### src/rtl/sample_fifo.sv
// sample_fifo: single-clock FIFO with registered read data, pop strobe and sticky overflow/underflow flags
module sample_fifo #(
  parameter int WIDTH = 3,
  parameter int DEPTH = 4
) (
  input  logic                     clk,
  input  logic                     reset,
  input  logic [WIDTH-1:0]         d_in,
  input  logic                     wr_en,
  input  logic                     rd_en,
  output logic [WIDTH-1:0]         d_out,
  output logic                     d_valid,
  output logic [$clog2(DEPTH):0]   count,
  output logic                     empty,
  output logic                     full,
  output logic                     overflow,
  output logic                     underflow
);
  localparam int AW = $clog2(DEPTH);
  localparam int CW = AW + 1;
  logic [WIDTH-1:0] mem [DEPTH];
  logic [AW-1:0]    wr_ptr, rd_ptr;
  logic             push, pop;
  assign empty = count == '0;
  assign full  = count == CW'(DEPTH);
  assign pop   = rd_en && !empty;
  assign push  = wr_en && (!full || pop);
  always_ff @(posedge clk)
    if (push && !reset) mem[wr_ptr] <= d_in;
  always_ff @(posedge clk or posedge reset)
    if (reset) begin
      wr_ptr    <= '0;
      rd_ptr    <= '0;
      d_out     <= '0;
      d_valid   <= 1'b0;
      count     <= '0;
      overflow  <= 1'b0;
      underflow <= 1'b0;
    end else begin
      if (push) wr_ptr <= wr_ptr + AW'(1);
      if (pop) begin
        rd_ptr <= rd_ptr + AW'(1);
        d_out  <= mem[rd_ptr];
      end
      d_valid   <= pop;
      count     <= (push && !pop) ? count + CW'(1) : (pop && !push) ? count - CW'(1) : count;
      overflow  <= overflow | (wr_en && !push);
      underflow <= underflow | (rd_en && empty);
    end
endmodule

### config.mk
export PLATFORM = asap7
export DESIGN_NAME = sample_fifo
export DESIGN_NICKNAME = d
export VERILOG_FILES = /design/src/rtl/sample_fifo.sv
export SDC_FILE = /design/constraint.sdc
export NUM_CORES = 1
export LEC_CHECK = 0
export ABC_AREA = 1
export BUFFER_PORTS_ARGS = -buffer_cell BUFx2_ASAP7_75t_R
export CELL_PAD_IN_SITES_DETAIL_PLACEMENT = 1
export CELL_PAD_IN_SITES_GLOBAL_PLACEMENT = 1
export CORE_AREA = 1 1 7.6 7.8
export CORNER = TC
export CTS_CLUSTER_SIZE = 24
export DETAILED_ROUTE_END_ITERATION = 10
export DIE_AREA = 0 0 8.6 8.8
export PLACE_DENSITY = 0.8
export SKIP_LAST_GASP = 1
export SLEW_MARGIN = 20
export SYNTH_ARGS = -nofsm -noshare
export SYNTH_HDL_FRONTEND = slang
export SYNTH_SLANG_ARGS = --single-unit
### constraint.sdc
# times in ps, capacitances in fF
create_clock -name clk -period 320 [get_ports clk]
set_input_delay 32 -clock clk [delete_from_list [all_inputs] [get_ports clk]]
set_output_delay 32 -clock clk [all_outputs]
set_load 5 [all_outputs]
# --- After elaboration in Yosys (flattened, before gate mapping) ---
# Memories as Yosys holds them, arrays and structs flattened. A register that Yosys moved wholly into a read port is not among the register bits.
# Cells that the tools add are included.
totals:
  wordCells: 33
  romBits: 0
  latchBits: 0
  ramBits: 12
  register_bits: 10
  out_inout_bits: 11
  in_bits: 7
  memories: 1
mem_list:
  columns: ["name", "words", "word_bits", "rd", "rd_clocked_by_memory_dff", "write_ports", "line", "source"]
  rows:
  - ["mem", 4, 3, 1, 1, 1, "21", "logic [WIDTH-1:0] mem [DEPTH];"]
op_classes:
  n_eq_ne: 1
  addsub: 4
  n_mux: 4
  magnitude_cmp: 0
  bitwise: 2
  reduce_logical: 15
  div_mod_pow: 0
  mul: 0
  shift: 0
op_table:
  columns: ["op", "count"]
  rows:
  - ["1-bit logical AND", 7]
  - ["3-bit 2-to-1 mux", 2]
  - ["1-bit logical NOT", 5]
  - ["2-bit by 1-bit adder with 2-bit output, second input constant", 2]
  - ["3-bit by 1-bit adder with 3-bit output, second input constant", 1]
  - ["3-bit equality test, second input constant", 1]
  - ["3-bit logical NOT", 1]
  - ["3-bit by 1-bit subtractor with 3-bit output, second input constant", 1]
  - ["1-bit 2-to-1 mux", 2]
  - ["1-bit bitwise OR", 2]
  - ["2-bit nonzero test", 1]
  - ["1-bit logical OR", 1]

# --- Longest topological paths before layout ---
# Gate-level depths: netlist (run 1).
depth:
  depth_word: 9
  ltp_mapped: 7
  mapped_depth_nobuf: 7

# --- Least setup slack after synthesis (run 1) ---
# Ideal clock, no wire load.
synth_timing:
  kind: "flip-flop to flip-flop"
  start: "reg count[0]"
  end: "reg count[0]"
  period_less_slack_ps: 274.6
  stages_incl_launch_ff: 8
  required_ps: 292.4
  path_buffers: 0
  arrival_time_ps: 247.0
  setup_slack_ps: 45.4
  setup_time_ps: 27.6
  cell_sequence: "DFFASRHQNx1 -> NAND2x2 -> NOR2x2 -> NOR2x2 -> INVx3 -> NAND2x2 -> AND2x4 -> XOR2x1"
synth_between:
  elab_chain_len: 8
  elab_cells_between_ends: 16
  classes_between: "add/sub (2); eq/ne (1); mux (2); reduce/logical (11)"
synth_lines:
  columns: ["item", "line", "source"]
  rows:
  - ["start, declared", "13", "output logic [$clog2(DEPTH):0] count,"]
  - ["start signal, assigned", "46", "count <= (push && !pop) ? count + CW'(1) : (pop && !push) ? count - CW'(1) : count;"]
  - ["3-bit logical NOT (*)", "24", "assign empty = count == '0;"]
  - ["net empty", "14", "output logic empty,"]
  - ["1-bit logical NOT (*)", "26", "assign pop = rd_en && !empty;"]
  - ["1-bit logical AND (*)", "26", null]
  - ["net pop", "23", "logic push, pop;"]
  - ["1-bit logical OR", "27", "assign push = wr_en && (!full || pop);"]
  - ["1-bit logical AND", "27", null]
  - ["1-bit logical NOT", "46", null]
  - ["1-bit logical AND", "46", null]
  - ["2-bit nonzero test (no source line)", null, null]
# Mark *: on every way through the listed nets, which the timed path passes. The rest lies on a longest branch. The select of a mux whose other input is x is not followed.
# A chain may end at the register's enable or synchronous reset.

# --- Worst setup path after layout (run 1) ---
layout_timing:
  start: "reg count[2]"
  end: "mem mem[0][1]"
layout_between:
  elab_chain_len: 8
  elab_cells_between_ends: 10
  classes_between: "eq/ne (1); mux (2); reduce/logical (7)"
layout_lines:
  columns: ["item", "line", "source"]
  rows:
  - ["3-bit logical NOT", "24", null]
  - ["1-bit logical NOT", "26", null]
  - ["1-bit logical AND", "26", null]
  - ["1-bit logical OR (*)", "27", null]
  - ["1-bit logical AND (*)", "27", null]
  - ["1-bit logical AND (*)", "29", "if (push && !reset) mem[wr_ptr] <= d_in;"]
  - ["1-bit 2-to-1 mux (*)", "29", null]
  - ["1-bit 2-to-1 mux (not written as such) (*)", "29", null]
  - ["end, declared", "21", null]
# Every way passes the cells marked *; elsewhere a longest branch is shown, timed or not.

==> flow_summary.yaml, run 1 <==
run_status:
  status: "finished clean"
placement:
  place_area_um2: 22.6
  dp.cells: 219
  port-buffer-count: 17
  hpwl_um: 270
  place_congestion: 0.502
sta:
  fin_crit_sh: 0.891
  skew_ps: 5.87
  holdWs_ps: 1.74
  finalHoldViolCount: 0
  slew_headroom: 0.632
  setup_tns_ps: 0
  min_period_ps: 285
  worst_pin_slew_ps: 118
  max_clock_freq_ghz: 3.51
  rsz0062_at_grt: "no"
  slew_violations: 0
  setup-violations-final: 0
worst_setup_path:
  worstPathRequired_ps: 355
  path_cells: "INVx6 -> NAND3x1 -> OAI21x1 -> NOR2x1 -> NAND2x1 -> NAND2x1 -> OAI21x1"
  cpPeakStageDelay_ps: 90
  r2r_slack_ps: 35
  worst-setup-path-type: "flop to flop"
  critPathLaunchType: "flop"
  cp_slowest_cell: "DFFASRHQNx1"
  cp_max_fo: 6
  r2r-start: "count[2]$_DFFE_PP0P_"
  arrival_ps: 320
  startpoint: "count[2]$_DFFE_PP0P_"
  worst_setup_path_end_kind: "flop"
drt:
  wl_m3_um: 169
  wirelength_um: 324
  viasPerCell: 5.39
  drt-m2-wl_um: 129
  firstDrtPassIters: 3
  ant_nets: 0
  vias: 1219
  initialDrtViolationCount: 4
  dr_wl_m4_um: 14
  wl_per_cell_um: 1.43
  drc: 0
cts:
  path_clk_slew_ps: 44
  ctsLongestPathBuffers: 2
  cts_made_buffers: 3
  htreeDepth: 1
  insertion_delay_ps: 51
  tritoncts: "built"
  root_buffer: "BUFx2"
  postCtsSetupBuffers: 0
  clock_sinks: 25
run:
  cap_violations: 0
power_and_ir_drop:
  power_density_nw_per_um2: 22300
  power_leakage_nw: 15.0
  peakVddDrop_mv: 3.12
layout:
  stdcell_area_um2: 23.2
  final_common_cell: "INVx1"
  layout.nets: 186
  diodes: 0
  synthToLayoutAreaGrowth_pct: 19.8
  nFillCells: 317
  layout_common_cells: "INVx1 (25), BUFx2 (23), NOR2x1 (18)"
  stdcell_count: 226
  drive_above_1_share: 0.242
grt:
  grt_max_degree: 15
  grt_usage: 0.0560
  grt_pass1_vias: 1249
  gr-total-overflow: 0
  grt_pass1_wl_um: 544
logic_synthesis:
  synth_area_um2: 19.4
  seq_area_frac_synth: 0.435
  synth_cells: 142
  synth.distinct_cells: 24
  ys_ff_latch: 25
  yosysWarnings: 1
  syn_avg_cell_area_um2: 0.136
hold_path:
  hold_path_class: "input pin to flop"
  min_from: "d_in[1]"
floorplanning:
  core_area_um2: 42.3
  rows: 24
  pin_count: 18
  dieArea_um2: 75.7
  die_x_um: 8.60
  initial_utilization: 0.458
  die_h_um: 8.80
==> kinds of logic after synthesis <==
family | count (synthesis) | synth area share
flip-flops | 25 | 0.435
AND/OR/NAND/NOR | 53 | 0.282
other | 1 | 0.00226
XOR/XNOR | 7 | 0.0587
AO/OA/AOI/OAI | 27 | 0.148
buffers and inverters | 29 | 0.0737
==> layer usage <==
layer | vias up | track usage | part of all wire
M6 | 0 | 0 | 0
M1 | 495 | - | -
M4 | 13 | 0.0145 | 0.043
M5 | 0 | 0.0213 | 0.034
M2 | 675 | 0.112 | 0.40
M7 | - | 0 | 0
M3 | 36 | 0.122 | 0.52
==> report_power, final <==
group | internal, mW | total [mW] | switching, mW
logic | 0.111 | 0.262 | 0.151
clock network | 0.0228 | 0.0509 | 0.0280
registers | 0.164 | 0.206 | 0.0416
total | 0.298 | 0.519 | 0.221
==> worst max-delay path, delay by kind of cell (launching register included) <==
family          cells  cell delay, ps
compound gates      2              40
buf+inv             1              19
flops               1              90
simple gates        4             115
==> stage by stage <==
step	utilization	power, mW	setup slack [ps]
final	0.548	0.519	34.9
after floorplan	-	0.431	45.4
after detailed placement	0.533	0.474	43.9
after CTS	0.548	0.522	36.6
after global routing	0.548	0.538	27.4
after global placement	0.533	0.468	47.6
==> sequential cells by signal, indices dropped and copies added, names as in the netlist <==
register   flops
mem           12
count          3
d_out          3
rd_ptr         2
wr_ptr         2
d_valid        1
overflow       1
underflow      1
==> cell usage after synthesis (all sizes together) <==
cell type	instances	area, µm²
INV	27	1.28
NOR2	20	1.87
NAND2	17	1.60
DFFASRHQN	13	4.93
DFFHQN	12	3.50
OAI21	12	1.40
AO21	8	0.700
XOR2	6	0.977
AOI21	4	0.467
NOR3	4	0.642
OR3	4	0.350
AND3	3	0.262
NAND3	3	0.481
OA21	3	0.306
BUF	2	0.146
AND2	1	0.146
OR4	1	0.117
TIEHI	1	0.0437
XNOR2	1	0.160
==> worst paths after layout <==
kind / to / cells past startpoint
worst max-delay path: mem[0][1]$_DFFE_PP_ / 7
worst min-delay path: mem[3][1]$_DFFE_PP_ / 3
worst max register to register: mem[0][1]$_DFFE_PP_ / 7
worst min register to register: mem[2][0]$_DFFE_PP_ / 2
max in group asynchronous: d_out[0]$_DFFE_PP0P_ / 3
min in group asynchronous: wr_ptr[1]$_DFFE_PP0P_ / 3
==> cell type report <==
class	instances	area, µm²	share of cell area
repair buffers	22	1.63	0.0704
multi-input cells	87	9.48	0.408
clock buffers	4	0.423	0.0182
flip-flops and latches	25	8.43	0.363
well taps	48	1.40	0.0603
inverters	27	1.28	0.0553
tie cells	13	0.569	0.0245
==> timing repair <==
item,4_1_cts,5_1_grt
hold buffers,3,0
hold endpoints to repair,3,0
resized for setup,0,0
endpoints found under the setup margin,0,0
Power figures use the tool's default switching activity.
==> run 2: changes to the inputs <==
- clock period: 320 -> 263 ps (I/O delays scaled with it)
==> run 2 against run 1 <==
  * Core utilization rose by 1.1 points
  * Worst setup slack got worse by 28 ps
  * Combinational power rose by 26%
  * Clock power fell by 6.3%
  * Hold slack improved by 5.5 ps
  * First-iteration DRC count rose to 4.0 times the previous value
  * Clock skew fell by 0.67 ps
  * Largest power group unchanged
  * Fmax rose by 11%
  * Global-route usage rose by 0.35 points
  * Critical endpoint is now mem[1][0]$_DFFE_PP_
==> flow_summary.yaml, run 2 (synthesized netlist as in run 1, its figures left out) <==
layout:
  drive_above_1_share: 0.270
  layout_common_cells: "BUFx2 (26), INVx1 (25), NOR2x1 (18)"
  synthToLayoutAreaGrowth_pct: 22.1
  regArea_um2: 8.43
  final_common_cell: "BUFx2"
  stdcell_count: 233
  multiInputGateArea_um2: 9.48
  stdcell_area_um2: 23.7
  nFillCells: 328
  utilization: 0.559
  layout.nets: 193
  regMostFlops: "mem"
  largest_reg_flops: 12
  diodes: 0
  reg_top3: "mem: 12 flops, count: 3 flops, d_out: 3 flops"
sta:
  fin_crit_sh: 0.973
  max_clock_freq_ghz: 3.91
  finalHoldViolCount: 0
  slew_violations: 0
  worst_pin_slew_ps: 118
  skew_ps: 5.20
  rsz0062_at_grt: "no"
  setup-violations-final: 0
  min_period_ps: 256
  finalWorstSetupSlack_ps: 7.22
  setup_tns_ps: 0
  slew_headroom: 0.630
worst_setup_path:
  arrival_ps: 291
  critPathLaunchType: "flop"
  timing.rr.end: "mem[1][0]$_DFFE_PP_"
  cp_max_fo: 4
  worstPathRequired_ps: 298
  r2r-start: "count[2]$_DFFE_PP0P_"
  worst-setup-path-type: "flop to flop"
  worst_setup_path_end_kind: "flop"
  r2r_slack_ps: 7
  r2r_cells: 7
drt:
  vias: 1236
  dr_wl_m4_um: 13
  wl_per_cell_um: 1.46
  drc: 0
  viasPerCell: 5.30
  ant_nets: 0
  drt-m2-wl_um: 129
  wirelength_um: 341
  firstDrtPassIters: 2
  wl_m3_um: 190
  initialDrtViolationCount: 16
power_and_ir_drop:
  power_density_nw_per_um2: 26600
  power.switching_uw: 270
  combPwrFrac: 0.527
  power.internal_uw: 359
  pwr-share-clk: 0.076
  seqPwrFrac: 0.397
  power_leakage_nw: 15.6
  swShare: 0.429
  peakVddDrop_mv: 4.49
cts:
  tritoncts: "built"
  insertion_delay_ps: 49
  path_clk_slew_ps: 42
  clock_sinks: 25
  cts_made_buffers: 3
  ctsLongestPathBuffers: 2
  postCtsResizedCells: 0
  htreeDepth: 1
  root_buffer: "BUFx2"
floorplanning:
  rows: 24
  core_area_um2: 42.3
  pin_count: 18
  die_x_um: 8.60
  die_h_um: 8.80
  dieArea_um2: 75.7
  initial_utilization: 0.458
placement:
  dp_slack_ps: 11.7
  hpwl_um: 292
  place_congestion: 0.498
  place_area_um2: 23.0
  port-buffer-count: 17
  dp.cells: 224
grt:
  gr-total-overflow: 0
  grt_pass1_vias: 1300
  grt_usage: 0.0596
  grt_max_degree: 14
  grt_pass1_wl_um: 581
run_status:
  status: "finished clean"
run:
  cap_violations: 0
hold_path:
  hold_path_class: "input pin to async pin"
-- run 2: cell count changes in the layout (fill, tap and decap cells not counted), sizes merged --
cell / change
BUF: +7
-- run 2: what timing repair did --
item / 4_1_cts / 5_1_grt
endpoints found under the hold margin: 5 / 0
hold buffers: 5 / 0
setup buffers: 0 / 0
-- run 2: per-layer routing --
| layer | GRT usage | vias to the layer above | part of all wire |
|---|---|---|---|
| M7 | 0 | - | 0 |
| M6 | 0 | 0 | 0 |
| M5 | 0.0109 | 0 | 0.021 |
| M4 | 0.0172 | 11 | 0.038 |
| M3 | 0.141 | 35 | 0.56 |
| M2 | 0.116 | 681 | 0.38 |
| M1 | - | 509 | - |
-- run 2: power groups by stage --
stage / registers [mW] / clock network, mW / logic [mW]
after floorplan: 0.243 / 0 / 0.281
after global placement: 0.253 / 0 / 0.326
after detailed placement: 0.256 / 0 / 0.332
after CTS: 0.250 / 0.0487 / 0.334
after global routing: 0.253 / 0.0516 / 0.348
final: 0.249 / 0.0477 / 0.331
-- run 2: how the worst max path moves through the flow --
stage | from | endpoint | slack [ps] | depth (start not counted)
finish | count[2]$_DFFE_PP0P_ | mem[1][0]$_DFFE_PP_ | 7 | 7
global route | count[2]$_DFFE_PP0P_ | mem[1][0]$_DFFE_PP_ | 0.8 | 7
CTS | count[2]$_DFFE_PP0P_ | mem[1][0]$_DFFE_PP_ | 7 | 7
detailed placement | count[1]$_DFFE_PP0P_ | count[1]$_DFFE_PP0P_ | 12 | 6
global placement | count[2]$_DFFE_PP0P_ | mem[1][0]$_DFFE_PP_ | 18 | 7
floorplan | count[0]$_DFFE_PP0P_ | count[0]$_DFFE_PP0P_ | -9 | 7
-- run 2: cell type report --
cell class,count,area share
Clock buffer,4,0.0123
Inverter,27,0.0542
Multi-Input combinational cell,87,0.400
Sequential cell,25,0.356
Tap cell,48,0.0591
Tie cell,13,0.0240
Timing Repair Buffer,29,0.0937
-- run 2: worst max-delay path, cell delays in order (launching register included) --
cell and delay (ps):
DFFASRHQNx1 88, INVx6 17, NAND3x1 22, OAI21x1 26
NOR2x1 22, NAND2x1 24, BUFx3 29, OAI21x1 13
-- run 2: per-stage QoR --
stage / total power, mW / hold slack (ps)
detailed placement: 0.588 / 57.6
global placement: 0.579 / 56.3
finish: 0.628 / 7.29
floorplan: 0.524 / 33.5
global route: 0.652 / 7.47
CTS: 0.633 / 8.02
==> run 3: changes to the inputs <==
- PLACE_DENSITY: 0.8 -> unset
- PLACE_DENSITY_LB_ADDON: unset -> 0.1
==> run 3 against run 2 <==
  * Combinational power grew 5%
  * Non-clock buffer count is 2 higher
  * Total power rose by 2.9%
  * Worst setup slack gained 5.1 ps
  * Sequential cell count stayed put
  * Core utilization up 0.72 points
  * Final cell count rose by 0.86%
  * Die area unchanged
  * Register-to-register slack improved by 5 ps
  * Sequential share of layout area is 0.45 points lower
  * Clock skew is 0.64 ps lower
  * Count of clock-buffer cells in the layout did not move
  * Critical path type unchanged
  * Highest routed layer unchanged
==> flow_summary.yaml, run 3 (synthesized netlist as in run 1, its figures left out) <==
run_status:
  status: "finished clean"
layout:
  regArea_um2: 8.43
  synthToLayoutAreaGrowth_pct: 23.7
  layout_common_cells: "INVx1 (25), BUFx2 (25), NOR2x1 (18)"
  multiInputGateArea_um2: 9.48
  stdcell_count: 235
  largest_reg_flops: 12
  stdcell_area_um2: 24.0
  nFillCells: 316
  drive_above_1_share: 0.278
  utilization: 0.566
  layout.nets: 195
  regMostFlops: "mem"
  reg_top3: "mem: 12 flops, count: 3 flops, d_out: 3 flops"
  diodes: 0
power_and_ir_drop:
  power.internal_uw: 376
  pwr-share-clk: 0.096
  power.total_uw: 647
  power_leakage_nw: 16.0
  combPwrFrac: 0.536
  seqPwrFrac: 0.368
  power_density_nw_per_um2: 27000
  peakVddDrop_mv: 4.18
  power.switching_uw: 271
  swShare: 0.419
drt:
  firstDrtPassIters: 2
  wl_per_cell_um: 1.40
  initialDrtViolationCount: 13
  wirelength_um: 329
  ant_nets: 0
  viasPerCell: 5.28
  drc: 0
  vias: 1240
sta:
  fin_crit_sh: 0.953
  rsz0062_at_grt: "no"
  worst_pin_slew_ps: 59.7
  min_period_ps: 251
  setup-violations-final: 0
  max_clock_freq_ghz: 3.99
  slew_headroom: 0.813
  setup_tns_ps: 0
  finalHoldViolCount: 0
  skew_ps: 4.56
  slew_violations: 0
cts:
  cts_made_buffers: 3
  path_clk_slew_ps: 43
  htreeDepth: 1
  ctsLongestPathBuffers: 2
  clock_sinks: 25
  root_buffer: "BUFx2"
  insertion_delay_ps: 51
  tritoncts: "built"
floorplanning:
  rows: 24
  initial_utilization: 0.458
  die_h_um: 8.80
  core_area_um2: 42.3
  pin_count: 18
  dieArea_um2: 75.7
  die_x_um: 8.60
worst_setup_path:
  path_cells: "INVx6 -> NAND3x1 -> OAI21x1 -> NOR2x1 -> NAND2x1 -> BUFx3 -> OAI21x1"
  worstPathRequired_ps: 299
  cp_slowest_cell: "DFFASRHQNx1"
  timing.rr.end: "mem[1][0]$_DFFE_PP_"
  worst-setup-path-type: "flop to flop"
  worst_setup_path_end_kind: "flop"
  startpoint: "count[2]$_DFFE_PP0P_"
  r2r-start: "count[2]$_DFFE_PP0P_"
  r2r_slack_ps: 12
  cpPeakStageDelay_ps: 86
  critPathLaunchType: "flop"
  cp_max_fo: 5
  cpMostUsedCell: "OAI21x1"
  arrival_ps: 287
  r2r_cells: 7
  crit_end: "mem[1][0]$_DFFE_PP_"
grt:
  gr-total-overflow: 0
  grt_usage: 0.0583
  grt_pass1_wl_um: 567
  grt_max_degree: 15
  grt_pass1_vias: 1285
placement:
  dp.cells: 225
  place_area_um2: 23.1
  hpwl_um: 274
  place_congestion: 0.493
  port-buffer-count: 17
run:
  cap_violations: 0
hold_path:
  hold_path_class: "input pin to async pin"
run 3: worst min path at each step:
stage	to	startpoint	cells past startpoint	slack, ps
2_1_floorplan	overflow$_DFF_PP0_	wr_en	1	34
3_3_place_gp	overflow$_DFF_PP0_	wr_en	2	57
3_5_place_dp	overflow$_DFF_PP0_	wr_en	2	57
4_1_cts	count[0]$_DFFE_PP0P_	reset	3	5
5_1_grt	wr_ptr[0]$_DFFE_PP0P_	reset	3	6
6_report	count[0]$_DFFE_PP0P_	reset	3	6
run 3: final cells by class:
type | count | share of cell area
Multi-Input combinational cell | 87 | 0.395
Inverter | 27 | 0.0535
Sequential cell | 25 | 0.352
Clock buffer | 4 | 0.0176
Timing Repair Buffer | 31 | 0.0998
Tap cell | 48 | 0.0584
Tie cell | 13 | 0.0237
run 3: timing repair:
action                     in CTS  in global routing
gates resized for setup         0                  0
hold endpoints to repair        5                  0
hold buffers                    5                  0
setup buffers                   0                  1
setup endpoints to repair       0                  1
run 3: worst max-delay path, delay by kind of cell, from the launching register on:
family | cells | cell delay, ps
buf+inv | 2 | 45
flops | 1 | 86
simple gates | 3 | 67
compound gates | 2 | 36
run 3: power by group through the flow:
stage	Combinational, mW	Sequential [mW]	Clock (mW)
after floorplan	0.281	0.243	0
after global placement	0.340	0.244	0
after detailed placement	0.345	0.244	0
after CTS	0.347	0.239	0.0632
after global routing	0.365	0.242	0.0658
final	0.347	0.238	0.0620
run 3: routing by layer:
| layer | wire, µm | GRT usage | vias up | share of wire |
|---|---|---|---|---|
| M1 | - | - | 513 | - |
| M2 | 132 | 0.118 | 688 | 0.40 |
| M3 | 170 | 0.124 | 26 | 0.52 |
| M4 | 14 | 0.0188 | 13 | 0.043 |
| M5 | 12 | 0.0218 | 0 | 0.036 |
| M6 | 0 | 0 | 0 | 0 |
| M7 | 0 | 0 | - | 0 |
run 3: metrics by stage:
stage | setup WS, ps | hold slack (ps)
CTS | 9.44 | 5.23
global placement | 20.1 | 56.6
floorplan | -8.72 | 33.5
detailed placement | 15.1 | 57.0
global route | 2.20 | 5.71
finish | 12.3 | 5.72
